This design was run with modified .lib files in place of the original ASAP7 PDK's. Gate delays, capacitances and power were changed (see the excerpt below), so these are not the results of the original ASAP7. The PDK's .lef, .gds and wire RC files are unchanged.

==> src/rtl/rob_commit_pkg.sv <==
// Shared types for the reorder/retire buffer and its rename-side neighbours.
package rob_commit_pkg;

    localparam int ROB_DEPTH = 16;
    localparam int ROB_TAG_W = $clog2(ROB_DEPTH);

    typedef logic [ROB_TAG_W-1:0] rob_tag_t;

    typedef struct packed {
        logic       valid;
        logic [4:0] idx;
    } a_reg_t;

    typedef struct packed {
        logic       valid;
        logic [5:0] idx;
        logic       ready;
    } p_reg_t;

    typedef struct packed {
        logic       valid;
        a_reg_t     rd;
        logic [5:0] pidx;
    } rinstr_t;

    typedef struct packed {
        logic valid;
        logic hit;
    } br_result_t;

endpackage

==> src/rtl/rob_commit_if.sv <==
// Dispatch, writeback, branch-resolution and retire signals of the ROB.
interface rob_commit_if
    import rob_commit_pkg::*;
#(
    parameter int DEPTH = ROB_DEPTH,
    parameter int TAG_W = $clog2(DEPTH)
) ();

    rinstr_t            rinstr_i;
    logic               is_branch_i;
    logic               rn_full_i;
    logic [TAG_W-1:0]   alloc_tag_o;
    logic               rob_full_o;
    logic               rob_empty_o;
    logic               wb_valid_i;
    logic [TAG_W-1:0]   wb_tag_i;
    br_result_t         br_result_i;
    p_reg_t             p_commit_o;

    modport master (
        output rinstr_i, is_branch_i, rn_full_i,
        output wb_valid_i, wb_tag_i, br_result_i,
        input  alloc_tag_o, rob_full_o, rob_empty_o, p_commit_o
    );

    modport slave (
        input  rinstr_i, is_branch_i, rn_full_i,
        input  wb_valid_i, wb_tag_i, br_result_i,
        output alloc_tag_o, rob_full_o, rob_empty_o, p_commit_o
    );

endinterface

==> src/rtl/rob_commit.sv <==
// In-order retirement buffer: allocate at tail, complete by tag, retire at head.
// Wrong-path entries younger than the single pending branch are dropped on mispredict.
module rob_commit
    import rob_commit_pkg::*;
#(
    parameter int DEPTH = ROB_DEPTH,
    parameter int TAG_W = $clog2(DEPTH)
) (
    input logic         clk_i,
    input logic         rst_i,
    rob_commit_if.slave bus
);

    localparam int CNT_W = $clog2(DEPTH + 1);

    logic [DEPTH-1:0] live_q;
    logic [DEPTH-1:0] done_q;
    logic [DEPTH-1:0] has_rd_q;
    logic [DEPTH-1:0] is_br_q;
    logic [5:0]       pidx_q [DEPTH];

    logic [TAG_W-1:0] head_q;
    logic [TAG_W-1:0] tail_q;
    logic [TAG_W-1:0] br_tag_q;
    logic [CNT_W-1:0] count_q;
    logic             br_pend_q;

    logic             full;
    logic             commit;
    logic             mispred;
    logic             alloc;
    logic [TAG_W-1:0] head_nxt;
    logic [TAG_W-1:0] br_rel;
    logic [TAG_W-1:0] br_dist;
    logic [CNT_W-1:0] mp_count;
    logic [DEPTH-1:0] flush;

    assign full     = (count_q == CNT_W'(DEPTH));
    assign commit   = live_q[head_q] && done_q[head_q];
    assign mispred  = bus.br_result_i.valid && !bus.br_result_i.hit && br_pend_q;
    assign alloc    = bus.rinstr_i.valid && !bus.rn_full_i && !full && !mispred;
    assign head_nxt = commit ? head_q + TAG_W'(1) : head_q;
    assign br_rel   = br_tag_q - head_q;
    assign br_dist  = br_tag_q - head_nxt;

    // Branch retiring in the flush cycle leaves nothing behind it.
    assign mp_count = (commit && head_q == br_tag_q) ? '0
                    : CNT_W'(br_dist) + CNT_W'(1);

    always_comb begin
        flush = '0;
        for (int t = 0; t < DEPTH; t++) begin
            if (mispred && (TAG_W'(t) - head_q) > br_rel)
                flush[t] = 1'b1;
        end
    end

    always_comb begin
        bus.p_commit_o = '0;
        if (commit) begin
            bus.p_commit_o.valid = has_rd_q[head_q];
            bus.p_commit_o.idx   = pidx_q[head_q];
            bus.p_commit_o.ready = 1'b1;
        end
    end

    assign bus.alloc_tag_o = tail_q;
    assign bus.rob_full_o  = full;
    assign bus.rob_empty_o = (count_q == '0);

    always_ff @(posedge clk_i or posedge rst_i) begin
        if (rst_i) begin
            live_q    <= '0;
            done_q    <= '0;
            has_rd_q  <= '0;
            is_br_q   <= '0;
            for (int t = 0; t < DEPTH; t++)
                pidx_q[t] <= '0;
            head_q    <= '0;
            tail_q    <= '0;
            br_tag_q  <= '0;
            count_q   <= '0;
            br_pend_q <= 1'b0;
        end else begin
            if (commit)
                live_q[head_q] <= 1'b0;
            head_q <= head_nxt;

            if (bus.wb_valid_i && live_q[bus.wb_tag_i])
                done_q[bus.wb_tag_i] <= 1'b1;

            if (alloc) begin
                live_q[tail_q]   <= 1'b1;
                done_q[tail_q]   <= 1'b0;
                has_rd_q[tail_q] <= bus.rinstr_i.rd.valid
                                 && (bus.rinstr_i.rd.idx != '0);
                pidx_q[tail_q]   <= bus.rinstr_i.pidx;
                is_br_q[tail_q]  <= bus.is_branch_i;
            end

            for (int t = 0; t < DEPTH; t++) begin
                if (flush[t])
                    live_q[t] <= 1'b0;
            end

            if (mispred) begin
                tail_q    <= br_tag_q + TAG_W'(1);
                count_q   <= mp_count;
                br_pend_q <= 1'b0;
            end else begin
                if (alloc)
                    tail_q <= tail_q + TAG_W'(1);
                count_q <= count_q + CNT_W'(alloc) - CNT_W'(commit);
                if (bus.br_result_i.valid && bus.br_result_i.hit)
                    br_pend_q <= 1'b0;
                if (alloc && bus.is_branch_i) begin
                    br_tag_q  <= tail_q;
                    br_pend_q <= 1'b1;
                end
            end
        end
    end

endmodule

==> src/flat_wrapper.sv <==
// flat-port wrapper written by rule: the top's interface ports become plain ports
module rob_commit_flat import rob_commit_pkg::*;
#(
    parameter int DEPTH = ROB_DEPTH,
    parameter int TAG_W = $clog2(DEPTH)
)
  (clk_i, rst_i, bus_rinstr_i, bus_is_branch_i, bus_rn_full_i, bus_wb_valid_i, bus_wb_tag_i, bus_br_result_i, bus_alloc_tag_o, bus_rob_full_o, bus_rob_empty_o, bus_p_commit_o);
  rob_commit_if #(.DEPTH(DEPTH), .TAG_W(TAG_W)) bus_i ();
  input logic clk_i;
  input logic rst_i;
  input wire logic [$bits(bus_i.rinstr_i)-1:0] bus_rinstr_i;
  input wire logic [$bits(bus_i.is_branch_i)-1:0] bus_is_branch_i;
  input wire logic [$bits(bus_i.rn_full_i)-1:0] bus_rn_full_i;
  input wire logic [$bits(bus_i.wb_valid_i)-1:0] bus_wb_valid_i;
  input wire logic [$bits(bus_i.wb_tag_i)-1:0] bus_wb_tag_i;
  input wire logic [$bits(bus_i.br_result_i)-1:0] bus_br_result_i;
  output wire logic [$bits(bus_i.alloc_tag_o)-1:0] bus_alloc_tag_o;
  output wire logic [$bits(bus_i.rob_full_o)-1:0] bus_rob_full_o;
  output wire logic [$bits(bus_i.rob_empty_o)-1:0] bus_rob_empty_o;
  output wire logic [$bits(bus_i.p_commit_o)-1:0] bus_p_commit_o;
  assign bus_i.rinstr_i = bus_rinstr_i;
  assign bus_i.is_branch_i = bus_is_branch_i;
  assign bus_i.rn_full_i = bus_rn_full_i;
  assign bus_i.wb_valid_i = bus_wb_valid_i;
  assign bus_i.wb_tag_i = bus_wb_tag_i;
  assign bus_i.br_result_i = bus_br_result_i;
  assign bus_alloc_tag_o = bus_i.alloc_tag_o;
  assign bus_rob_full_o = bus_i.rob_full_o;
  assign bus_rob_empty_o = bus_i.rob_empty_o;
  assign bus_p_commit_o = bus_i.p_commit_o;
  rob_commit #(.DEPTH(DEPTH), .TAG_W(TAG_W)) u_core (.clk_i(clk_i), .rst_i(rst_i), .bus(bus_i));
endmodule
==> config.mk <==
export PLATFORM = asap7
export DESIGN_NAME = rob_commit_flat
export DESIGN_NICKNAME = d
export VERILOG_FILES = /design/src/rtl/rob_commit_pkg.sv /design/src/rtl/rob_commit_if.sv /design/src/rtl/rob_commit.sv /design/src/flat_wrapper.sv
export SDC_FILE = /design/constraint.sdc
export NUM_CORES = 1
export LEC_CHECK = 0
export BC_NLDM_LIB_FILES = /design/modified/asap7sc7p5t_AO_RVT_FF_nldm_211120.lib /design/modified/asap7sc7p5t_INVBUF_RVT_FF_nldm_220122.lib /design/modified/asap7sc7p5t_OA_RVT_FF_nldm_211120.lib /design/modified/asap7sc7p5t_SIMPLE_RVT_FF_nldm_211120.lib /design/modified/asap7sc7p5t_SEQ_RVT_FF_nldm_220123.lib
export BUFFER_PORTS_ARGS = -buffer_cell BUFx3_ASAP7_75t_R
export CAP_MARGIN = 25
export CORE_UTILIZATION = 27
export CORNER = BC
export CTS_CLUSTER_SIZE = 25
export DETAILED_ROUTE_END_ITERATION = 8
export GPL_TIMING_DRIVEN = 0
export PLACE_DENSITY = 0.56
export SETUP_SLACK_MARGIN = 20.0
export SLEW_MARGIN = 20
export SYNTH_ARGS = -nofsm -noshare
export SYNTH_HDL_FRONTEND = slang
export SYNTH_SLANG_ARGS = --single-unit
==> constraint.sdc <==
# times in ps, capacitances in fF
create_clock -name clk_i -period 465 [get_ports clk_i]
set_input_delay 46.5 -clock clk_i [delete_from_list [all_inputs] [get_ports clk_i]]
set_output_delay 46.5 -clock clk_i [all_outputs]
set_load 1 [all_outputs]
==> asap7_excerpts/config.mk <==
# Some lines of asap7/config.mk
# A value set with ?= is a default, which the design's own settings replace.
export DONT_USE_CELLS          = *x1p*_ASAP7* *xp*_ASAP7*
export DONT_USE_CELLS          += SDF* ICG*
export MIN_ROUTING_LAYER       ?= M2
export MIN_CLK_ROUTING_LAYER   ?= M4
export MAX_ROUTING_LAYER       ?= M7
==> asap7_excerpts/tech.lef <==
# Some lines of asap7/lef/asap7_tech_1x_201209.lef
LAYER M1
  TYPE ROUTING ;
  DIRECTION VERTICAL ;
  PITCH 0.036 ;
  WIDTH 0.018 ;
END M1
LAYER M2
  TYPE ROUTING ;
  DIRECTION HORIZONTAL ;
  WIDTH 0.018 ;
  PITCH 0.045 0.036 ;
END M2
LAYER M3
  TYPE ROUTING ;
  DIRECTION VERTICAL ;
  PITCH 0.036 ;
  WIDTH 0.018 ;
END M3
LAYER M4
  TYPE ROUTING ;
  DIRECTION HORIZONTAL ;
  PITCH 0.048 ;
  WIDTH 0.024 ;
END M4
LAYER M5
  TYPE ROUTING ;
  DIRECTION VERTICAL ;
  PITCH 0.048 ;
  WIDTH 0.024 ;
END M5
LAYER M6
  TYPE ROUTING ;
  DIRECTION HORIZONTAL ;
  PITCH 0.064 ;
  WIDTH 0.032 ;
END M6
LAYER M7
  TYPE ROUTING ;
  DIRECTION VERTICAL ;
  PITCH 0.064 ;
  WIDTH 0.032 ;
  TYPE ROUTING ;
  DIRECTION VERTICAL ;
END M7
# Some lines of asap7/lef/asap7sc7p5t_28_R_1x_220121a.lef
SITE asap7sc7p5t
  CLASS CORE ;
  SIZE 0.054 BY 0.270 ;
END asap7sc7p5t
==> asap7_excerpts/setRC.tcl <==
# Some lines of asap7/setRC.tcl
# Resistance in kohm and capacitance in fF, per um of wire. Final timing uses extracted values instead.
set_layer_rc -layer M2 -resistance 4.62311E-02 -capacitance 1.84542E-01
set_layer_rc -layer M3 -resistance 3.63251E-02 -capacitance 1.53955E-01
set_layer_rc -layer M4 -resistance 2.03083E-02 -capacitance 1.89434E-01
set_layer_rc -layer M5 -resistance 1.93005E-02 -capacitance 1.71593E-01
set_layer_rc -layer M6 -resistance 1.18619E-02 -capacitance 1.76146E-01
set_layer_rc -layer M7 -resistance 1.25311E-02 -capacitance 1.47030E-01
set_wire_rc -signal -resistance 3.23151E-02 -capacitance 1.73323E-01
set_wire_rc -clock -resistance 5.13971E-02 -capacitance 1.44549E-01
==> asap7_excerpts/modified/cells.lib <==
/* Modified .lib (not the original ASAP7 values) */
/* An excerpt, not the whole library; the values are the modified ones that the flow read. It holds,
   for a selection of cell families, the type with the most total area after synthesis (run 1). Some
   cells of the worst setup path after synthesis (run 1) are included. Delay tables are given for
   some arcs of that path, cut to the rows and columns near its slews and loads. Of an arc's
   conditions, only those that set its delay on the path are kept. The other tables are samples, cut
   to their first index points. Units and nominal conditions, the same in each file, are given once.
   Everything else is left out. */
/* /design/modified/asap7sc7p5t_AO_RVT_FF_nldm_211120.lib (modified) */
library (asap7sc7p5t_AO_RVT_FF_nldm_211120) {
  delay_model : table_lookup;
  capacitive_load_unit (1,ff);
  leakage_power_unit : "1pW";
  time_unit : "1ps";
  voltage_unit : "1V";
  nom_voltage : 0.77;
  lu_table_template (delay_template_7x7_x1) {
    variable_1 : input_net_transition;
    variable_2 : total_output_net_capacitance;
  }
  cell (AO21x1_ASAP7_75t_R) {
    area : 0.08748;
    leakage_power () {
      value : 117.282;
    }
    pin (Y) {
      direction : output;
      function : "(A1 * A2) + (B)";
      max_capacitance : 46.08;
    }
    pin (A1) {
      direction : input;
      capacitance : 0.669609;
    }
    pin (A2) {
      direction : input;
      capacitance : 0.684907;
    }
    pin (B) {
      direction : input;
      capacitance : 0.68522;
    }
  }
  cell (AO221x1_ASAP7_75t_R) {
    area : 0.1458;
    pin (Y) {
      direction : output;
      function : "(A1 * A2) + (B1 * B2) + (C)";
      max_capacitance : 46.08;
      timing () {
        related_pin : "B1";
        timing_sense : positive_unate;
        timing_type : combinational;
        when : "(A1 * !A2 * B2 * !C)";
        cell_rise (delay_template_7x7_x1) {
          index_1 ("10, 20");
          index_2 ("0.72, 1.44, 2.88");
          values ( \
            "16.6451, 19.0083, 23.0542", \
            "19.1995, 21.5556, 25.6004" \
          );
        }
      }
    }
    pin (A1) {
      direction : input;
      capacitance : 0.56635;
    }
    pin (A2) {
      direction : input;
      capacitance : 0.529429;
    }
    pin (B1) {
      direction : input;
      capacitance : 0.61607;
    }
    pin (B2) {
      direction : input;
      capacitance : 0.580593;
    }
    pin (C) {
      direction : input;
      capacitance : 0.577165;
    }
  }
}
/* /design/modified/asap7sc7p5t_INVBUF_RVT_FF_nldm_220122.lib (modified) */
library (asap7sc7p5t_INVBUF_RVT_FF_nldm_211120) {
  lu_table_template (delay_template_7x7_x1) {
    variable_1 : input_net_transition;
    variable_2 : total_output_net_capacitance;
  }
  cell (BUFx2_ASAP7_75t_R) {
    area : 0.0729;
    leakage_power () {
      value : 120.03;
    }
    pin (Y) {
      direction : output;
      function : "A";
      max_capacitance : 92.16;
    }
    pin (A) {
      direction : input;
      capacitance : 0.55396;
    }
  }
  cell (BUFx6f_ASAP7_75t_R) {
    area : 0.1458;
    pin (Y) {
      direction : output;
      function : "A";
      max_capacitance : 184.32;
      timing () {
        related_pin : "A";
        timing_sense : positive_unate;
        timing_type : combinational;
        cell_fall (delay_template_7x7_x1) {
          index_1 ("5, 10");
          index_2 ("5.76, 11.52");
          values ( \
            "17.015, 20.5231", \
            "19.1796, 22.7136" \
          );
        }
      }
    }
    pin (A) {
      direction : input;
      capacitance : 1.27983;
    }
  }
  cell (INVx1_ASAP7_75t_R) {
    area : 0.04374;
    leakage_power () {
      value : 37.1825;
    }
    pin (Y) {
      direction : output;
      function : "!A";
      max_capacitance : 46.08;
    }
    pin (A) {
      direction : input;
      capacitance : 0.663205;
    }
  }
  cell (INVx3_ASAP7_75t_R) {
    area : 0.0729;
    pin (Y) {
      direction : output;
      function : "!A";
      max_capacitance : 92.16;
      timing () {
        related_pin : "A";
        timing_sense : negative_unate;
        timing_type : combinational;
        cell_fall (delay_template_7x7_x1) {
          index_1 ("20, 40");
          index_2 ("1.44, 2.88, 5.76");
          values ( \
            "6.78573, 9.22547, 12.9577", \
            "8.41949, 11.6218, 16.6463" \
          );
        }
      }
    }
    pin (A) {
      direction : input;
      capacitance : 1.90067;
    }
  }
}
/* /design/modified/asap7sc7p5t_OA_RVT_FF_nldm_211120.lib (modified) */
library (asap7sc7p5t_OA_RVT_FF_nldm_211120) {
  lu_table_template (delay_template_7x7_x1) {
    variable_1 : input_net_transition;
    variable_2 : total_output_net_capacitance;
  }
  power_lut_template (power_template_7x7_x1) {
    variable_1 : input_transition_time;
    variable_2 : total_output_net_capacitance;
  }
  cell (OA211x2_ASAP7_75t_R) {
    area : 0.11664;
    pin (Y) {
      direction : output;
      function : "(A1 * B * C) + (A2 * B * C)";
      max_capacitance : 92.16;
      timing () {
        related_pin : "B";
        timing_sense : positive_unate;
        timing_type : combinational;
        when : "(A1 * A2 * C)";
        cell_fall (delay_template_7x7_x1) {
          index_1 ("5, 10, 20, 40");
          index_2 ("1.44, 2.88, 5.76");
          values ( \
            "33.4979, 37.2692, 43.26", \
            "35.5724, 39.3394, 45.3439", \
            "39.6697, 43.4421, 49.449", \
            "48.7874, 52.5175, 58.5172" \
          );
        }
      }
    }
    pin (A1) {
      direction : input;
      capacitance : 0.541166;
    }
    pin (A2) {
      direction : input;
      capacitance : 0.570419;
    }
    pin (B) {
      direction : input;
      capacitance : 0.437017;
    }
    pin (C) {
      direction : input;
      capacitance : 0.447261;
    }
  }
  cell (OA21x2_ASAP7_75t_R) {
    area : 0.10206;
    leakage_power () {
      value : 137.336;
    }
    pin (Y) {
      direction : output;
      function : "(A1 * B) + (A2 * B)";
      max_capacitance : 92.16;
      internal_power () {
        related_pin : "B";
        when : "(!A1 * A2)";
        rise_power (power_template_7x7_x1) {
          index_1 ("5, 10, 20");
          index_2 ("1.44, 2.88");
          values ( \
            "0.413457, 0.432591", \
            "0.402222, 0.420086", \
            "0.393166, 0.405949" \
          );
        }
      }
    }
    pin (A1) {
      direction : input;
      capacitance : 0.618357;
    }
    pin (A2) {
      direction : input;
      capacitance : 0.64849;
    }
    pin (B) {
      direction : input;
      capacitance : 0.636321;
    }
  }
}
/* /design/modified/asap7sc7p5t_SIMPLE_RVT_FF_nldm_211120.lib (modified) */
library (asap7sc7p5t_SIMPLE_RVT_FF_nldm_250407) {
  lu_table_template (delay_template_7x7) {
    variable_1 : input_net_transition;
    variable_2 : total_output_net_capacitance;
  }
  power_lut_template (power_template_7x7) {
    variable_1 : input_transition_time;
    variable_2 : total_output_net_capacitance;
  }
  cell (AND2x2_ASAP7_75t_R) {
    area : 0.08748;
    cell_leakage_power : 125.204;
    leakage_power () {
      value : 125.204;
    }
    pin (Y) {
      direction : output;
      function : "(A * B)";
      max_capacitance : 92.16;
      timing () {
        related_pin : "A";
        timing_sense : positive_unate;
        timing_type : combinational;
        cell_rise (delay_template_7x7) {
          index_1 ("5, 10, 20");
          index_2 ("1.44, 2.88");
          values ( \
            "18.6179, 21.8059", \
            "19.8606, 23.0455", \
            "22.0784, 25.2802" \
          );
        }
      }
    }
    pin (A) {
      direction : input;
      capacitance : 0.565527;
    }
    pin (B) {
      direction : input;
      capacitance : 0.577011;
    }
  }
  cell (FAx1_ASAP7_75t_R) {
    area : 0.20412;
    pin (CON) {
      direction : output;
      function : "(!A * !B) + (!A * !CI) + (!B * !CI)";
      max_capacitance : 46.08;
    }
    pin (SN) {
      direction : output;
      function : "(A * B * !CI) + (A * !B * CI) + (!A * B * CI) + (!A * !B * !CI)";
      max_capacitance : 46.08;
      timing () {
        related_pin : "CI";
        timing_sense : positive_unate;
        timing_type : combinational;
        when : "(A * !B)";
        cell_rise (delay_template_7x7) {
          index_1 ("5, 10, 20");
          index_2 ("2.88, 5.76, 11.52");
          values ( \
            "62.9058, 105.246, 189.799", \
            "64.7342, 107.134, 191.675", \
            "68.3607, 110.831, 195.495" \
          );
        }
      }
    }
    pin (A) {
      direction : input;
      capacitance : 1.73679;
    }
    pin (B) {
      direction : input;
      capacitance : 1.90568;
    }
    pin (CI) {
      direction : input;
      capacitance : 1.4036;
    }
  }
  cell (MAJx2_ASAP7_75t_R) {
    area : 0.13122;
    cell_leakage_power : 150.917;
    leakage_power () {
      value : 150.917;
    }
    pin (Y) {
      direction : output;
      function : "(A * B) + (A * C) + (B * C)";
      max_capacitance : 92.16;
    }
    pin (A) {
      direction : input;
      capacitance : 0.561076;
    }
    pin (B) {
      direction : input;
      capacitance : 1.06309;
    }
    pin (C) {
      direction : input;
      capacitance : 0.915501;
    }
  }
  cell (NAND2x1_ASAP7_75t_R) {
    area : 0.08748;
    cell_leakage_power : 162.111;
    leakage_power () {
      value : 162.111;
    }
    pin (Y) {
      direction : output;
      function : "(!A) + (!B)";
      max_capacitance : 46.08;
      timing () {
        related_pin : "B";
        timing_sense : negative_unate;
        timing_type : combinational;
        cell_rise (delay_template_7x7) {
          index_1 ("10, 20");
          index_2 ("0.72, 1.44");
          values ( \
            "7.2576, 9.22224", \
            "9.34297, 11.9412" \
          );
        }
      }
      internal_power () {
        related_pin : "B";
        rise_power (power_template_7x7) {
          index_1 ("5, 10");
          index_2 ("0.72, 1.44");
          values ( \
            "0.440286, 0.481375", \
            "0.401567, 0.437216" \
          );
        }
      }
    }
    pin (A) {
      direction : input;
      capacitance : 0.949502;
    }
    pin (B) {
      direction : input;
      capacitance : 0.950884;
    }
  }
  cell (NOR2x1_ASAP7_75t_R) {
    area : 0.08748;
    cell_leakage_power : 58.7173;
    leakage_power () {
      value : 58.7173;
    }
    pin (Y) {
      direction : output;
      function : "(!A * !B)";
      max_capacitance : 46.08;
      timing () {
        related_pin : "A";
        timing_sense : negative_unate;
        timing_type : combinational;
        cell_rise (delay_template_7x7) {
          index_1 ("5, 10");
          index_2 ("0.72, 1.44, 2.88");
          values ( \
            "5.69748, 7.28375, 10.3863", \
            "6.72087, 8.35777, 11.4758" \
          );
        }
      }
    }
    pin (A) {
      direction : input;
      capacitance : 0.849763;
    }
    pin (B) {
      direction : input;
      capacitance : 0.861268;
    }
  }
  cell (OR3x1_ASAP7_75t_R) {
    area : 0.08748;
    cell_leakage_power : 147.07;
    leakage_power () {
      value : 147.07;
    }
    pin (Y) {
      direction : output;
      function : "(A) + (B) + (C)";
      max_capacitance : 46.08;
    }
    pin (A) {
      direction : input;
      capacitance : 0.712528;
    }
    pin (B) {
      direction : input;
      capacitance : 0.668374;
    }
    pin (C) {
      direction : input;
      capacitance : 0.704432;
    }
  }
  cell (OR3x2_ASAP7_75t_R) {
    area : 0.10206;
    pin (Y) {
      direction : output;
      function : "(A) + (B) + (C)";
      max_capacitance : 92.16;
      timing () {
        related_pin : "C";
        timing_sense : positive_unate;
        timing_type : combinational;
        cell_fall (delay_template_7x7) {
          index_1 ("10, 20");
          index_2 ("5.76, 11.52");
          values ( \
            "40.8663, 50.7031", \
            "42.9773, 52.8022" \
          );
        }
      }
    }
    pin (A) {
      direction : input;
      capacitance : 0.713482;
    }
    pin (B) {
      direction : input;
      capacitance : 0.668316;
    }
    pin (C) {
      direction : input;
      capacitance : 0.701315;
    }
  }
  cell (TIEHIx1_ASAP7_75t_R) {
    area : 0.04374;
    cell_leakage_power : 2.00644;
    leakage_power () {
      value : 2.00644;
    }
    pin (H) {
      direction : output;
      function : "1";
    }
  }
  cell (XNOR2x2_ASAP7_75t_R) {
    area : 0.16038;
    cell_leakage_power : 370.476;
    leakage_power () {
      value : 370.476;
    }
    pin (Y) {
      direction : output;
      function : "(A * B) + (!A * !B)";
      max_capacitance : 92.16;
      timing () {
        related_pin : "B";
        timing_sense : positive_unate;
        timing_type : combinational;
        when : "A";
        cell_fall (delay_template_7x7) {
          index_1 ("10, 20, 40");
          index_2 ("1.44, 2.88, 5.76");
          values ( \
            "17.8593, 20.2017, 24.0702", \
            "19.8038, 22.1334, 26.0139", \
            "23.0557, 25.4685, 29.4069" \
          );
        }
      }
    }
    pin (A) {
      direction : input;
      capacitance : 0.974016;
    }
    pin (B) {
      direction : input;
      capacitance : 0.912906;
    }
  }
}
/* /design/modified/asap7sc7p5t_SEQ_RVT_FF_nldm_220123.lib (modified) */
library (asap7sc7p5t_SEQ_RVT_FF_nldm_220123) {
  lu_table_template (delay_template_7x7) {
    variable_1 : input_net_transition;
    variable_2 : total_output_net_capacitance;
  }
  power_lut_template (passive_power_template_7x1) {
    variable_1 : input_transition_time;
  }
  cell (DFFASRHQNx1_ASAP7_75t_R) {
    area : 0.37908;
    leakage_power () {
      value : 228.805;
    }
    pin (QN) {
      direction : output;
      function : "IQN";
      max_capacitance : 46.08;
      timing () {
        related_pin : "CLK";
        timing_sense : non_unate;
        timing_type : rising_edge;
        cell_rise (delay_template_7x7) {
          index_1 ("5, 10");
          index_2 ("2.88, 5.76");
          values ( \
            "50.9359, 61.5817", \
            "52.6167, 63.2603" \
          );
        }
      }
    }
    pin (CLK) {
      direction : input;
      capacitance : 0.472963;
      internal_power () {
        when : "(!D * !RESETN * !SETN * !QN)";
        rise_power (passive_power_template_7x1) {
          index_1 ("5, 10, 20");
          values ( \
            "0.525165, 0.517566, 0.510206" \
          );
        }
      }
    }
    pin (D) {
      direction : input;
      capacitance : 0.586023;
    }
    pin (RESETN) {
      direction : input;
      capacitance : 0.754734;
    }
    pin (SETN) {
      direction : input;
      capacitance : 1.09459;
    }
    ff (IQN,IQNN) {
      clear : "!SETN";
      clocked_on : "CLK";
      next_state : "!D";
      preset : "!RESETN";
    }
  }
}
(results with the modified .lib)
Yosys cells after proc, flatten, opt, wreduce, memory -nomap -nowiden
Cells that the tools add are included.
Widths: inputs -> output; s select.
{ "totals": {"regBits": 162, "inputBits": 24, "out_inout_bits": 14, "wordCells": 190} }
{ "op_classes": {"n_addsub": 24, "n_lt_le_gt_ge": 25, "n_eq_ne": 2, "muxes": 66, "n_bitwise": 9, "reduce_logical": 40} }
{ "ops": {"columns": ["cell", "count"], "rows": [
  ["$bwmux 96", 1],
  ["$gt 4x4->1", 16],
  ["$mux 16", 4],
  ["$mux 1", 42],
  ["$and 16x16->16", 2],
  ["$not 16->16", 2],
  ["$or 16x16->16", 2],
  ["$sub 4x4->4 const A", 8],
  ["$logic_and 1x1->1", 31],
  ["$bmux 6 s4", 1],
  ["$demux 6 s4", 1],
  ["$mux 6", 3],
  ["$bmux 1 s4", 4],
  ["$bwmux 16", 1],
  ["$sub 3x4->4 const A", 4],
  ["$lt 4x5->1 const B", 3],
  ["$add 4x1->4 const B", 3],
  ["$demux 1 s4", 3],
  ["$ge 4x1->1 const B", 3],
  ["$mux 4", 3],
  ["$ge 5x5->1 const B", 2],
  ["$mux 5", 2],
  ["$not 4->5", 2],
  ["$mux 8", 1],
  ["16 further kinds", 22]
]} }

Longest topological paths before layout
Gate-level depths: netlist (run 1).
{ "logic_depth": {"depth_word": 10, "mapped_depth": 17, "ltp_nobuf": 14} }

Least setup slack after synthesis (run 1)
OpenSTA, ideal clock, no wires.
{ "synth_timing": {"path_kind": "reg-to-reg", "start": "register u_core.head_q[3]", "end": "register u_core.count_q[3]", "setup_time_ps": 16.3, "t_arrival_ps": 452.2, "required_ps": 448.7, "setup_slack_ps": -3.5, "stages_incl_launch_ff": 15, "n_path_buf": 2, "period_less_slack_ps": 468.5, "cell_sequence": "DFFASRHQNx1 > INVx1 > BUFx3 > OA211x2 > OA221x2 > OR3x2 > NAND2x2 > INVx3 > BUFx6f > XNOR2x2 > NAND2x1 > FAx1 > OA31x2 > AO221x1 > OR4x1"} }
{ "synth_between": {"elab_chain_cells": 8, "elab_cells_between_ends": 14, "cone_classes": "add/sub (4); eq/ne (1); mux (7); reduce/logical (2)"} }
{ "synth_lines": {"columns": ["element", "line", "rtl"], "rows": [
  ["from (decl)", "rob_commit.sv:22", "logic [TAG_W-1:0] head_q;"],
  ["from (signal assigned)", "rob_commit.sv:87", "head_q <= head_nxt;"],
  ["$bmux 1 s4", "rob_commit.sv:39", "assign commit = live_q[head_q] && done_q[head_q];"],
  ["$mux 1 (implied by the code)", "rob_commit.sv:39", null],
  ["$logic_and 1x1->1 *", "rob_commit.sv:39", null],
  ["$mux 4 *", "rob_commit.sv:42", "assign head_nxt = commit ? head_q + TAG_W'(1) : head_q;"],
  ["via u_core.head_nxt[0]", "rob_commit.sv:32", "logic [TAG_W-1:0] head_nxt;"],
  ["$sub 4x4->4 *", "rob_commit.sv:44", "assign br_dist = br_tag_q - head_nxt;"],
  ["$add 4x1->5 *", "rob_commit.sv:48", ": CNT_W'(br_dist) + CNT_W'(1);"],
  ["$mux 5 *", "rob_commit.sv:47", "assign mp_count = (commit && head_q == br_tag_q) ? '0"],
  ["$mux 5 *", "rob_commit.sv:106", "if (mispred) begin"],
  ["to (signal assigned)", "rob_commit.sv:108", "count_q <= mp_count;"],
  ["to (signal assigned)", "rob_commit.sv:113", "count_q <= count_q + CNT_W'(alloc) - CNT_W'(commit);"],
  ["to (decl)", "rob_commit.sv:25", "logic [CNT_W-1:0] count_q;"]
]} }
Mark *: on every way through the listed nets, which the timed path passes. The rest lies on a longest branch. The select of a mux whose other input is x is not followed.
A chain may end at the register's enable or synchronous reset.

Worst setup path after layout (run 1)
{ "layout_timing": {"start": "register u_core.head_q[1]", "end": "register u_core.count_q[3]"} }
The elaborated chain is that of the path after synthesis.

Cells and area after synthesis (run 1), for the excerpt's cell types
{ "synth_cell_usage": {"columns": ["cell", "count", "area_um2"], "rows": [
  ["DFFASRHQNx1", 162, 61.411],
  ["OA21x2", 155, 15.819],
  ["NAND2x1", 165, 14.434],
  ["AO21x1", 120, 10.498],
  ["OA211x2", 78, 9.098],
  ["BUFx2", 81, 5.905],
  ["XNOR2x2", 31, 4.972],
  ["INVx1", 108, 4.724],
  ["OR3x1", 46, 4.024],
  ["AND2x2", 44, 3.849],
  ["MAJx2", 14, 1.837],
  ["NOR2x1", 14, 1.225],
  ["AO221x1", 5, 0.729],
  ["BUFx6f", 3, 0.437],
  ["FAx1", 2, 0.408],
  ["OR3x2", 1, 0.102],
  ["INVx3", 1, 0.073],
  ["TIEHIx1", 1, 0.044],
  ["other types (21)", 114, 13.428],
  ["all cells", 1145, 153.017]
]} }

Slew, load and delay along the worst setup path after synthesis (run 1)
OpenSTA, ideal clock, no wires.
{ "synth_path_start": {"path_kind": "reg-to-reg", "launch_clock_arrival_ps": 0.0} }
{ "synth_path_arcs": {"columns": ["cell", "pins", "edges", "input_slew_ps", "fanout", "load_cap_fF", "arc_delay_ps", "t_out_ps"], "rows": [
  ["DFFASRHQNx1", "CLK to QN", "rise to rise", 0.0, 6, 2.97, 49.6, 49.6],
  ["INVx1", "A to Y", "rise to fall", 30.7, 2, 1.10, 11.4, 60.9],
  ["BUFx3", "A to Y", "fall to fall", 13.9, 10, 5.83, 24.8, 85.7],
  ["OA211x2", "B to Y", "fall to fall", 16.6, 1, 0.95, 37.0, 122.7],
  ["OA221x2", "A1 to Y", "fall to fall", 13.1, 3, 2.86, 40.5, 163.2],
  ["OR3x2", "C to Y", "fall to fall", 17.8, 7, 6.02, 43.0, 206.2],
  ["NAND2x2", "A to Y", "fall to rise", 27.5, 5, 5.06, 18.6, 224.7],
  ["INVx3", "A to Y", "rise to fall", 23.0, 2, 1.85, 7.8, 232.5],
  ["BUFx6f", "A to Y", "fall to fall", 9.3, 10, 6.45, 19.3, 251.8],
  ["XNOR2x2", "B to Y", "fall to fall", 11.4, 3, 2.51, 19.9, 271.7],
  ["NAND2x1", "B to Y", "fall to rise", 10.5, 1, 1.40, 9.3, 280.9],
  ["FAx1", "CI to SN", "rise to rise", 16.8, 5, 4.31, 88.3, 369.3],
  ["OA31x2", "A1 to Y", "rise to rise", 105.9, 1, 0.62, 52.4, 421.7],
  ["AO221x1", "B1 to Y", "rise to rise", 12.2, 1, 0.72, 17.2, 438.9],
  ["OR4x1", "A to Y", "rise to rise", 8.9, 1, 0.59, 13.4, 452.2]
]} }
{ "synth_path_end": {"t_arrival_ps": 452.2, "required_ps": 448.7, "setup_slack_ps": -3.5} }

(results with the modified .lib)
==> out/results.txt, run 1 <==
Outcome: complete, no violations
Delay-heaviest family, CP: simple AND/OR/NAND/NOR gates
Worst skew pair latency: 79 ps
Row cnt: 87
Slew Viols, Final: 0
Clock buffer count from CTS: 17
RSZ-0062 raised after global routing: true
Gpl congestion: 0.5812
Slew HR: 60.74%
Post-synth top cells: NAND2x1 (165), DFFASRHQNx1 (162), OA21x2 (155)
Clock sinks: 162
CP startpoint kind: flop
Placed instance area: 169.1 sq um
Final hold viol count: 0
CP Data Arrival Time: 523 ps
TritonCTS clock tree: done
Period utilization: 96.58%
WL final: 4.440 mm
CP Capture Type: flop
Layout Nets: 1415
Max incr delay on CP: 50 ps
Synth Register Bits: 162
WP buf/inv: 5
YS warnings: 1
Critical setup path kind: flop to flop
Final Non-Filler Cells: 1576
Critical path fanouts, max: 7
Xor/xnor share of the synthesized area: 3.459%
Post-synth ARST share: 100.0%
Top cell type's share of synthesized area: 40.13%
Placed wire-length estimate: 3.141 mm
Adder-Cell Fraction of Synth Area: 1.467%
First-pass GRT wire length: 6.472 mm
Die H: 25.81 microns
1st-pass router iterations: 4
Fmax: 2227 MHz
Largest family of logic cells by synthesized area: compound AO/OA/AOI/OAI gates
Simple-Gate Fraction of Synth Area: 19.60%
Cell taking the most area after synthesis: DFFASRHQNx1
DR WL/cell: 2.817 microns
Minimum clock period: 449.1 ps
Top area cells in the synthesized netlist: DFFASRHQNx1 (40%), OA21x2 (10%), NAND2x1 (9.4%)
Skew final: 6.782 ps
GRT Total Usage: 7.958%
Leak: 147.0 nW
Initial cell density of the core: 27.42%
Syn_area_per_cell: 0.1336 sq um
CP max stage cell: FAx1
Area of the die: 666.0 sq um
Cells after Synth: 1145
Clock H-tree levels: 4
P&R area growth vs syn: 18.62%
Worst Max-Slew Pin Slew: 125.6 ps
Final setup violating endpoints: 0
Die Width: 25.81 microns
Max VDD drop: 6305 uV
Power density cells: 32090 mW/mm^2
Total Power: 5.824 mW
Ant. Diodes: 0
Ys flop type: DFFASRHQNx1
Largest net degree at the start of global routing: 53
Max-Cap Viols: 0
Io pins: 38
Tightest Hold Check Type: primary input to asynchronous set/reset pin
Post-route cell area: 181.5 sq um
Buffers on Ports: 34
WHS: 9.573 ps
Placed cells: 1517
Antenna viol nets, final: 0
Starting DRT DRC Count: 305
Via total after detailed routing: 12.08k
Layout cell share with drive strength beyond 1: 37.80%
Core area: 558.1 sq um
Post-synthesis compound-gate area fraction: 27.88%
Clk buf depth: 2
GRT Residual Overflow: 0
Synth Cell Area: 153.0 sq um
Sequence of cells on the critical path: BUFx6f > BUFx6f > NAND2x1 > OA211x2 > OA221x2 > OR3x2 > NAND2x2 > INVx3 > BUFx12f > XNOR2x2 > NAND2x1 > FAx1 > BUFx3 > OR3x1 > AND4x1 > OR4x1
Clk Tree Root Cell: BUFx8
Vias in the first global route: 10.44k
Top-count cell post-synth: NAND2x1
Fillers: 2578
Residual DRC count: 0
Vias/cell: 7.667
TNS Setup: 0 ps
Clk slew on worst S/H paths: 14 ps
Worst EP required: 539 ps
Yosys cell types: 39
Post-synthesis sequential area ratio: 40.13%
metal layers:
| metal | part of all wire (%) | wire (microns) | global-route usage (%) |
|---|---|---|---|
| M6 | 0 | 0 | 0 |
| M3 | 49 | 2174 | 15.76 |
| M2 | 40 | 1791 | 19.74 |
| M4 | 9.6 | 427 | 2.103 |
| M7 | 0 | 0 | 0 |
| M5 | 1.1 | 47 | 1.127 |
tightest hold or removal path, stage by stage:
cell   delay, ps
BUFx2         14
BUFx3         15
BUFx2         19
INVx4         15
registers in the layout, indices dropped and copies added (netlist names):
register / flops
u_core.head_q: 4
u_core.live_q: 16
u_core.has_rd_q: 16
u_core.br_pend_q: 1
u_core.pidx_q: 96
u_core.count_q: 5
u_core.bus.alloc_tag_o: 4
u_core.br_tag_q: 4
u_core.done_q: 16
cells by family after synthesis:
kind of cell	Yosys count
compound gates	400
xor+xnor	33
buf+inv	196
other cells	1
flops	162
fa+ha+maj	16
simple gates	337
power breakdown:
group          switching, mW  leakage [nW]  internal (mW)  total, mW
combinational           1.25           113           2.21       3.46
clock                  0.258          10.6          0.537      0.795
sequential             0.160          23.3           1.41       1.57
cell usage in the layout (no fill, tap or decap), types with 3 or more instances in the layout:
cell type,instances
AO221x1,5
BUFx12f,3
AO21x1,120
BUFx6f,10
AOI21x1,4
BUFx16f,23
XNOR2x2,31
BUFx2,75
MAJx2,14
BUFx4f,8
OR2x2,5
AND3x1,44
INVx1,106
CKINVDCx5p33,3
AND2x2,44
OA211x2,78
AO211x2,8
NAND2x1,165
BUFx3,51
INVx5,4
OR4x1,5
OA21x2,155
OAI21x1,14
AND4x1,8
AO32x1,4
NOR2x1,14
AOI22x1,4
OR3x1,46
TIEHIx1,162
DFFASRHQNx1,162
path summary, 6_finish.rpt:
path | from | end | slack [ps] | depth (start not counted)
worst min-delay path | rst_i | u_core.bus.alloc_tag_o[0] | 10 | 4
min in group clk_i | bus_rinstr_i[0] | u_core.pidx_q[12] | 10 | 3
worst min register to register | u_core.has_rd_q[2] | u_core.has_rd_q[2] | 51 | 2
worst max register to register | u_core.head_q[1] | u_core.count_q[3] | 16 | 16
worst max-delay path | u_core.head_q[1] | u_core.count_q[3] | 16 | 16
max in group asynchronous | rst_i | u_core.pidx_q[63] | 330 | 6
what timing repair did:
action                                  4_1_cts  5_1_grt
hold buffers                                 12        0
setup buffers                                13        0
endpoints found under the hold margin        63        0
endpoints found under the setup margin       12       10
cloned                                        2        0
resized for setup                            45        2
pin swaps                                     9        2
area by class of cell:
cell class / count / area [sq um] / share of cell area [%]
multi-input cells: 786 / 80.19 / 44.18
clock buffers: 23 / 6.998 / 3.856
well taps: 174 / 5.074 / 2.795
clock inverters: 9 / 1.764 / 0.9720
inverters: 110 / 4.913 / 2.707
flip-flops and latches: 162 / 61.41 / 33.83
tie cells: 162 / 7.086 / 3.904
repair buffers: 64 / 6.299 / 3.470
plain buffers: 86 / 7.771 / 4.281
stage by stage:
step	utilization [%]	worst slack (ps)
global placement	30.12	-51.23
finish	32.52	15.89
detailed placement	30.30	-55.31
floorplan	-	-2.767
CTS	32.51	18.31
global route	32.52	8.110
No activity file was read; power rests on OpenSTA's default activity.
==> run 2: changes to the inputs <==
Settings changed: ABC_AREA set to 1.
(results with the modified .lib)
==> run 2 against run 1 <==
Against the previous run: final area down 3.5%; global-route usage down 0.75 points; clock skew down 0.44 ps; setup slack better by 21 ps; clock-buffer cell count up 4; largest cell class unchanged.
==> out/results.txt, run 2 <==
Ys flop type: DFFASRHQNx1
Most used cell, CP: BUFx3
Critical setup path kind: flop to output pin
Ant. Diodes: 0
Sequence of cells on the critical path: BUFx12f > NAND2x2 > BUFx6f > INVx1 > BUFx2 > BUFx3 > AO221x1 > AO22x1 > OA21x2 > BUFx3
Cell taking the most area after synthesis: DFFASRHQNx1
WL final: 3.835 mm
Tightest Hold Check Type: primary input to flop
Cell-internal power: 3.440 mW
Reg-to-reg slack, setup: 60 ps
Syn_area_per_cell: 0.1327 sq um
Layout Nets: 1388
Residual DRC count: 0
Final Non-Filler Cells: 1549
Layout cell share with drive strength beyond 1: 18.33%
Combinational Power Share: 52.1%
Period utilization: 92.04%
Register bank with the most flops: u_core.pidx_q
Vias/cell: 7.105
Final WS setup: 36.99 ps
CP Data Arrival Time: 382 ps
Post-synth ARST share: 100.0%
Clk buf depth: 2
Final setup violating endpoints: 0
P&R area growth vs syn: 16.57%
Placed cells: 1506
Die Width: 25.59 microns
YS warnings: 1
TNS Setup: 0 ps
Worst skew pair latency: 78 ps
1st-pass router iterations: 4
Clock sinks: 162
TritonCTS clock tree: done
NetSw: 1.561 mW
Largest net degree at the start of global routing: 52
Slew Viols, Final: 0
Clock buffer count from CTS: 17
Slew HR: 64.74%
Worst Max-Slew Pin Slew: 112.8 ps
Row cnt: 87
Via total after detailed routing: 11.01k
CP Capture Type: output pin
Leading cell type in the layout, fill and taps excluded: NOR2x1
Power density cells: 28560 mW/mm^2
RSZ-0062 raised after global routing: false
Core Util, Final: 31.66%
Vias in the first global route: 9689
Reg power frac: 32.6%
Initial cell density of the core: 27.16%
Placed wire-length estimate: 2.774 mm
Leak: 119.3 nW
Clock network fraction of total power: 15.3%
Clk Tree Root Cell: BUFx8
Antenna viol nets, final: 0
Fmax: 2336 MHz
Top cell type's share of synthesized area: 40.88%
Max reg flops: 96
GRT Residual Overflow: 0
Fillers: 2530
GRT Total Usage: 7.204%
Clk slew on worst S/H paths: 14 ps
Synth Cell Area: 150.2 sq um
Die H: 25.59 microns
Sw frac: 31.21%
Top area cells in the synthesized netlist: DFFASRHQNx1 (41%), NOR2x1 (13%), AO21x1 (8.4%)
Buffers on Ports: 36
DR WL/cell: 2.476 microns
CP max stage cell: DFFASRHQNx1
Clock H-tree levels: 4
Worst EP required: 419 ps
Most frequent cells in the layout: NOR2x1 (223), INVx1 (187), DFFASRHQNx1 (162), TIEHIx1 (162), AO21x1 (144)
Post-synthesis sequential area ratio: 40.88%
Outcome: complete, no violations
Cells after Synth: 1132
CP startpoint kind: flop
Starting DRT DRC Count: 260
First-pass GRT wire length: 5.702 mm
Skew final: 6.339 ps
Max VDD drop: 6769 uV
Post-synth top cells: NOR2x1 (223), INVx1 (189), DFFASRHQNx1 (162)
Post-CTS setup buffers: 0
Area of the die: 654.7 sq um
Io pins: 38
Gpl congestion: 0.5638
Top-count cell post-synth: NOR2x1
Synth Register Bits: 162
Final hold viol count: 0
Yosys cell types: 34
Max incr delay on CP: 58 ps
Critical path fanouts, max: 10
Minimum clock period: 428.0 ps
Dpl ws: 64.01 ps
Max-Cap Viols: 0
Core area: 553.0 sq um
## run 2: final timing paths
check,start,to,depth (start not counted)
worst min register to register,u_core.done_q[12],u_core.done_q[12],1
worst max-delay path,u_core.head_q[0],bus_p_commit_o[6],10
max in group asynchronous,rst_i,u_core.pidx_q[32],7
worst min-delay path,bus_rinstr_i[11],u_core.has_rd_q[14],4
worst max register to register,u_core.head_q[0],u_core.count_q[3],20
min in group asynchronous,rst_i,u_core.done_q[3],4
## run 2: through the flow
stage	power (mW)	instance area, sq um	hold slack [ps]
floorplan	3.958	157.3	41.55
global placement	4.249	165.5	42.78
detailed placement	4.242	166.5	42.95
CTS	5.008	175.1	0.3546
global route	5.141	175.1	1.723
finish	5.001	175.1	2.759
## run 2: power groups by stage
| stage | sequential, mW | clock [mW] | combinational (mW) |
|---|---|---|---|
| finish | 1.63 | 0.765 | 2.61 |
| global route | 1.65 | 0.791 | 2.70 |
| CTS | 1.63 | 0.774 | 2.60 |
| detailed placement | 1.65 | 0 | 2.59 |
| global placement | 1.67 | 0 | 2.58 |
| floorplan | 1.64 | 0 | 2.32 |
## run 2: metal layers
layer	vias to the layer above	routed length (microns)	GRT usage, %
M1	3970	-	-
M2	6409	1550	17.26
M3	570	1938	14.90
M4	54	298	1.621
M5	2	47	1.185
M6	0	0	0
M7	-	0	0
## run 2: repair_timing
action / 4_1_cts / 5_1_grt
endpoints found under the hold margin: 73 / 0
hold buffers: 11 / 0
pin swaps: 0 / 0
setup endpoints to repair: 7 / 7
gates resized for setup: 2 / 3
## run 2: cell families (layout without fill, tap and decap cells)
logic type                 count (synthesis)  after routing  synth area share [%]
buffers and inverters                    262            344                 9.716
DFF                                      162            162                 40.88
adders and majority gates                 14             14                 1.320
AOI/OAI and AO/OA                        320            320                 23.08
other                                      1            162               0.02912
xor gates and xnor gates                  26             26                 2.805
and+or+nand+nor                          347            347                 22.17
## run 2: worst max-delay path, delay by kind of cell (launching register included)
kind	cells	cell delay [ps]
DFF	1	58
and+or+nand+nor	1	12
AOI/OAI and AO/OA	3	71
buffers and inverters	6	153
## run 2: final cells by class
| type | count | area [sq um] | area share, % |
|---|---|---|---|
| well taps | 174 | 5.074 | 2.898 |
| clock buffers | 27 | 7.232 | 4.130 |
| inverters | 194 | 8.646 | 4.938 |
| clock inverters | 5 | 0.5103 | 0.2914 |
| flip-flops and latches | 162 | 61.41 | 35.07 |
| multi-input cells | 707 | 74.17 | 42.36 |
| tie cells | 162 | 7.086 | 4.047 |
| repair buffers | 50 | 4.913 | 2.806 |
| plain buffers | 68 | 6.065 | 3.464 |
==> run 3: changes to the inputs <==
Settings changed: PLACE_DENSITY 0.56 to 0.43, SETUP_SLACK_MARGIN 20.0 to 40.0.
(results with the modified .lib)
==> run 3 against run 2 <==
Against the previous run: worst hold slack improved by 2.1 ps; first-iteration DRC count decreased by 47%; sequential power about the same; maximum frequency increased by 4.2%; setup slack improved by 17 ps; die area unchanged; non-clock buffer count is 18 higher; clock power fell by 0.9%; clock-buffer cell count shrank 4.
==> out/results.txt, run 3 (synthesis results as in run 2) <==
Clk buf depth: 2
Leak: 121.6 nW
1st-pass router iterations: 4
TNS Setup: 0 ps
Combinational Power Share: 53.0%
Worst Hold End: u_core.pidx_q[15]
Buffers on Ports: 36
Starting DRT DRC Count: 139
Clock network fraction of total power: 14.9%
Ant. Diodes: 0
Final hold viol count: 0
Reg power frac: 32.1%
Vias/cell: 6.920
Power density cells: 28590 mW/mm^2
Period utilization: 88.33%
Placed wire-length estimate: 3.036 mm
Clk slew on worst S/H paths: 14 ps
Tightest Hold Check Type: primary input to flop
Hold path start: bus_rinstr_i[3]
RSZ-0062 raised after global routing: false
Initial cell density of the core: 27.16%
Max incr delay on CP: 54 ps
WHS Path Cells: 3
CP max stage cell: DFFASRHQNx1
Cell-internal power: 3.469 mW
Clock H-tree levels: 4
WHS: 4.851 ps
GRT Total Usage: 7.957%
Clk Tree Root Cell: BUFx8
Routed wl M3: 2.046 mm
Layout Nets: 1406
WP buf/inv: 6
Max-Cap Viols: 0
Max VDD drop: 5667 uV
Fmax: 2435 MHz
Io pins: 38
M4 Wirelength: 248 microns
Gpl congestion: 0.5533
NetSw: 1.601 mW
Most frequent cells in the layout: NOR2x1 (221), INVx1 (187), DFFASRHQNx1 (162), TIEHIx1 (162), AO21x1 (144)
CP Data Arrival Time: 364 ps
Layout cell share with drive strength beyond 1: 19.53%
Skew final: 4.858 ps
Leading cell type in the layout, fill and taps excluded: NOR2x1
Sequence of cells on the critical path: BUFx12 > NAND2x2 > BUFx4f > NOR2x1 > NOR2x1 > AOI21x1 > NOR2x1 > NAND2x2 > NAND2x2 > BUFx12f > INVx4 > BUFx12f > OA21x2 > BUFx3
Die H: 25.59 microns
Worst skew pair latency: 79 ps
Critical path depth: 14
CP startpoint kind: flop
First-pass GRT wire length: 6.059 mm
DR WL/cell: 2.690 microns
Clock sinks: 162
R2r endpoint: u_core.count_q[3]
CP Capture Type: output pin
Via total after detailed routing: 10.84k
Slew Viols, Final: 0
Area of the die: 654.7 sq um
Critical setup path kind: flop to output pin
Core area: 553.0 sq um
Antenna viol nets, final: 0
RR Startpoint: u_core.head_q[0]
Delay-heaviest family, CP: buffers and inverters
M2 WL: 1.840 mm
Clock buffer count from CTS: 17
Max layer used: M5
Residual DRC count: 0
Row cnt: 87
Die Width: 25.59 microns
Register bank with the most flops: u_core.pidx_q
P&R area growth vs syn: 18.04%
Sw frac: 31.58%
Post-route cell area: 177.3 sq um
GRT Residual Overflow: 0
Placed instance area: 166.5 sq um
Minimum clock period: 410.7 ps
Reg-to-reg slack, setup: 64 ps
WL final: 4.216 mm
Max reg flops: 96
Worst Max-Slew Pin Slew: 95.38 ps
Largest net degree at the start of global routing: 55
Critical path fanouts, max: 10
TritonCTS clock tree: done
Final setup violating endpoints: 0
Vias in the first global route: 9576
Worst EP required: 419 ps
Worst reg-to-reg path cell count: 20
Slew HR: 70.19%
Outcome: complete, no violations
run 3: metal layers:
layer / track usage [%] / up-vias
M4: 1.793 / 56
M3: 15.72 / 438
M5: 1.979 / 0
M1: - / 4008
M6: 0 / 0
M7: 0 / -
M2: 19.35 / 6342
run 3: power groups by stage:
stage | sequential (mW) | clock (mW) | combinational, mW
after floorplan | 1.64 | 0 | 2.32
after global placement | 1.67 | 0 | 2.61
after detailed placement | 1.65 | 0 | 2.62
after CTS | 1.63 | 0.770 | 2.66
after global routing | 1.64 | 0.789 | 2.80
final | 1.63 | 0.758 | 2.69
run 3: what timing repair did:
item,CTS,global route
endpoints found under the setup margin,7,8
pin swaps,1,2
cloned,0,2
gates resized for setup,15,14
setup buffers,5,2
hold endpoints to repair,60,0
hold buffers,20,0
run 3: layout make-up:
type,count,area (sq um)
clock inverters,9,1.123
well taps,174,5.074
fillers,2694,375.7
multi-input cells,707,74.29
plain buffers,68,6.663
inverters,194,8.661
clock buffers,23,6.648
repair buffers,68,6.371
tie cells,162,7.086
flip-flops and latches,162,61.41
run 3: tightest hold or removal path: stages:
cell and delay [ps]:
BUFx2 14, BUFx3 22, AO21x1 17
run 3: worst max-delay path by stage:
| stage | from | end | slack [ps] |
|---|---|---|---|
| after floorplan | u_core.head_q[0] | u_core.count_q[3] | 95 |
| after global placement | rst_i | u_core.pidx_q[17] | -63 |
| after detailed placement | u_core.head_q[0] | u_core.count_q[3] | 60 |
| after CTS | u_core.head_q[1] | bus_p_commit_o[6] | 40 |
| after global routing | u_core.head_q[0] | bus_p_commit_o[5] | 39 |
| final | u_core.head_q[0] | bus_p_commit_o[7] | 54 |
run 3: stage by stage:
stage	instances	total power [mW]	util [%]	setup slack (ps)
floorplan	1293	3.958	-	95.22
global placement	1503	4.282	29.92	-62.97
detailed placement	1506	4.266	30.10	59.71
CTS	1563	5.055	31.91	40.46
global route	1567	5.233	32.06	39.21
finish	1567	5.070	32.06	54.28
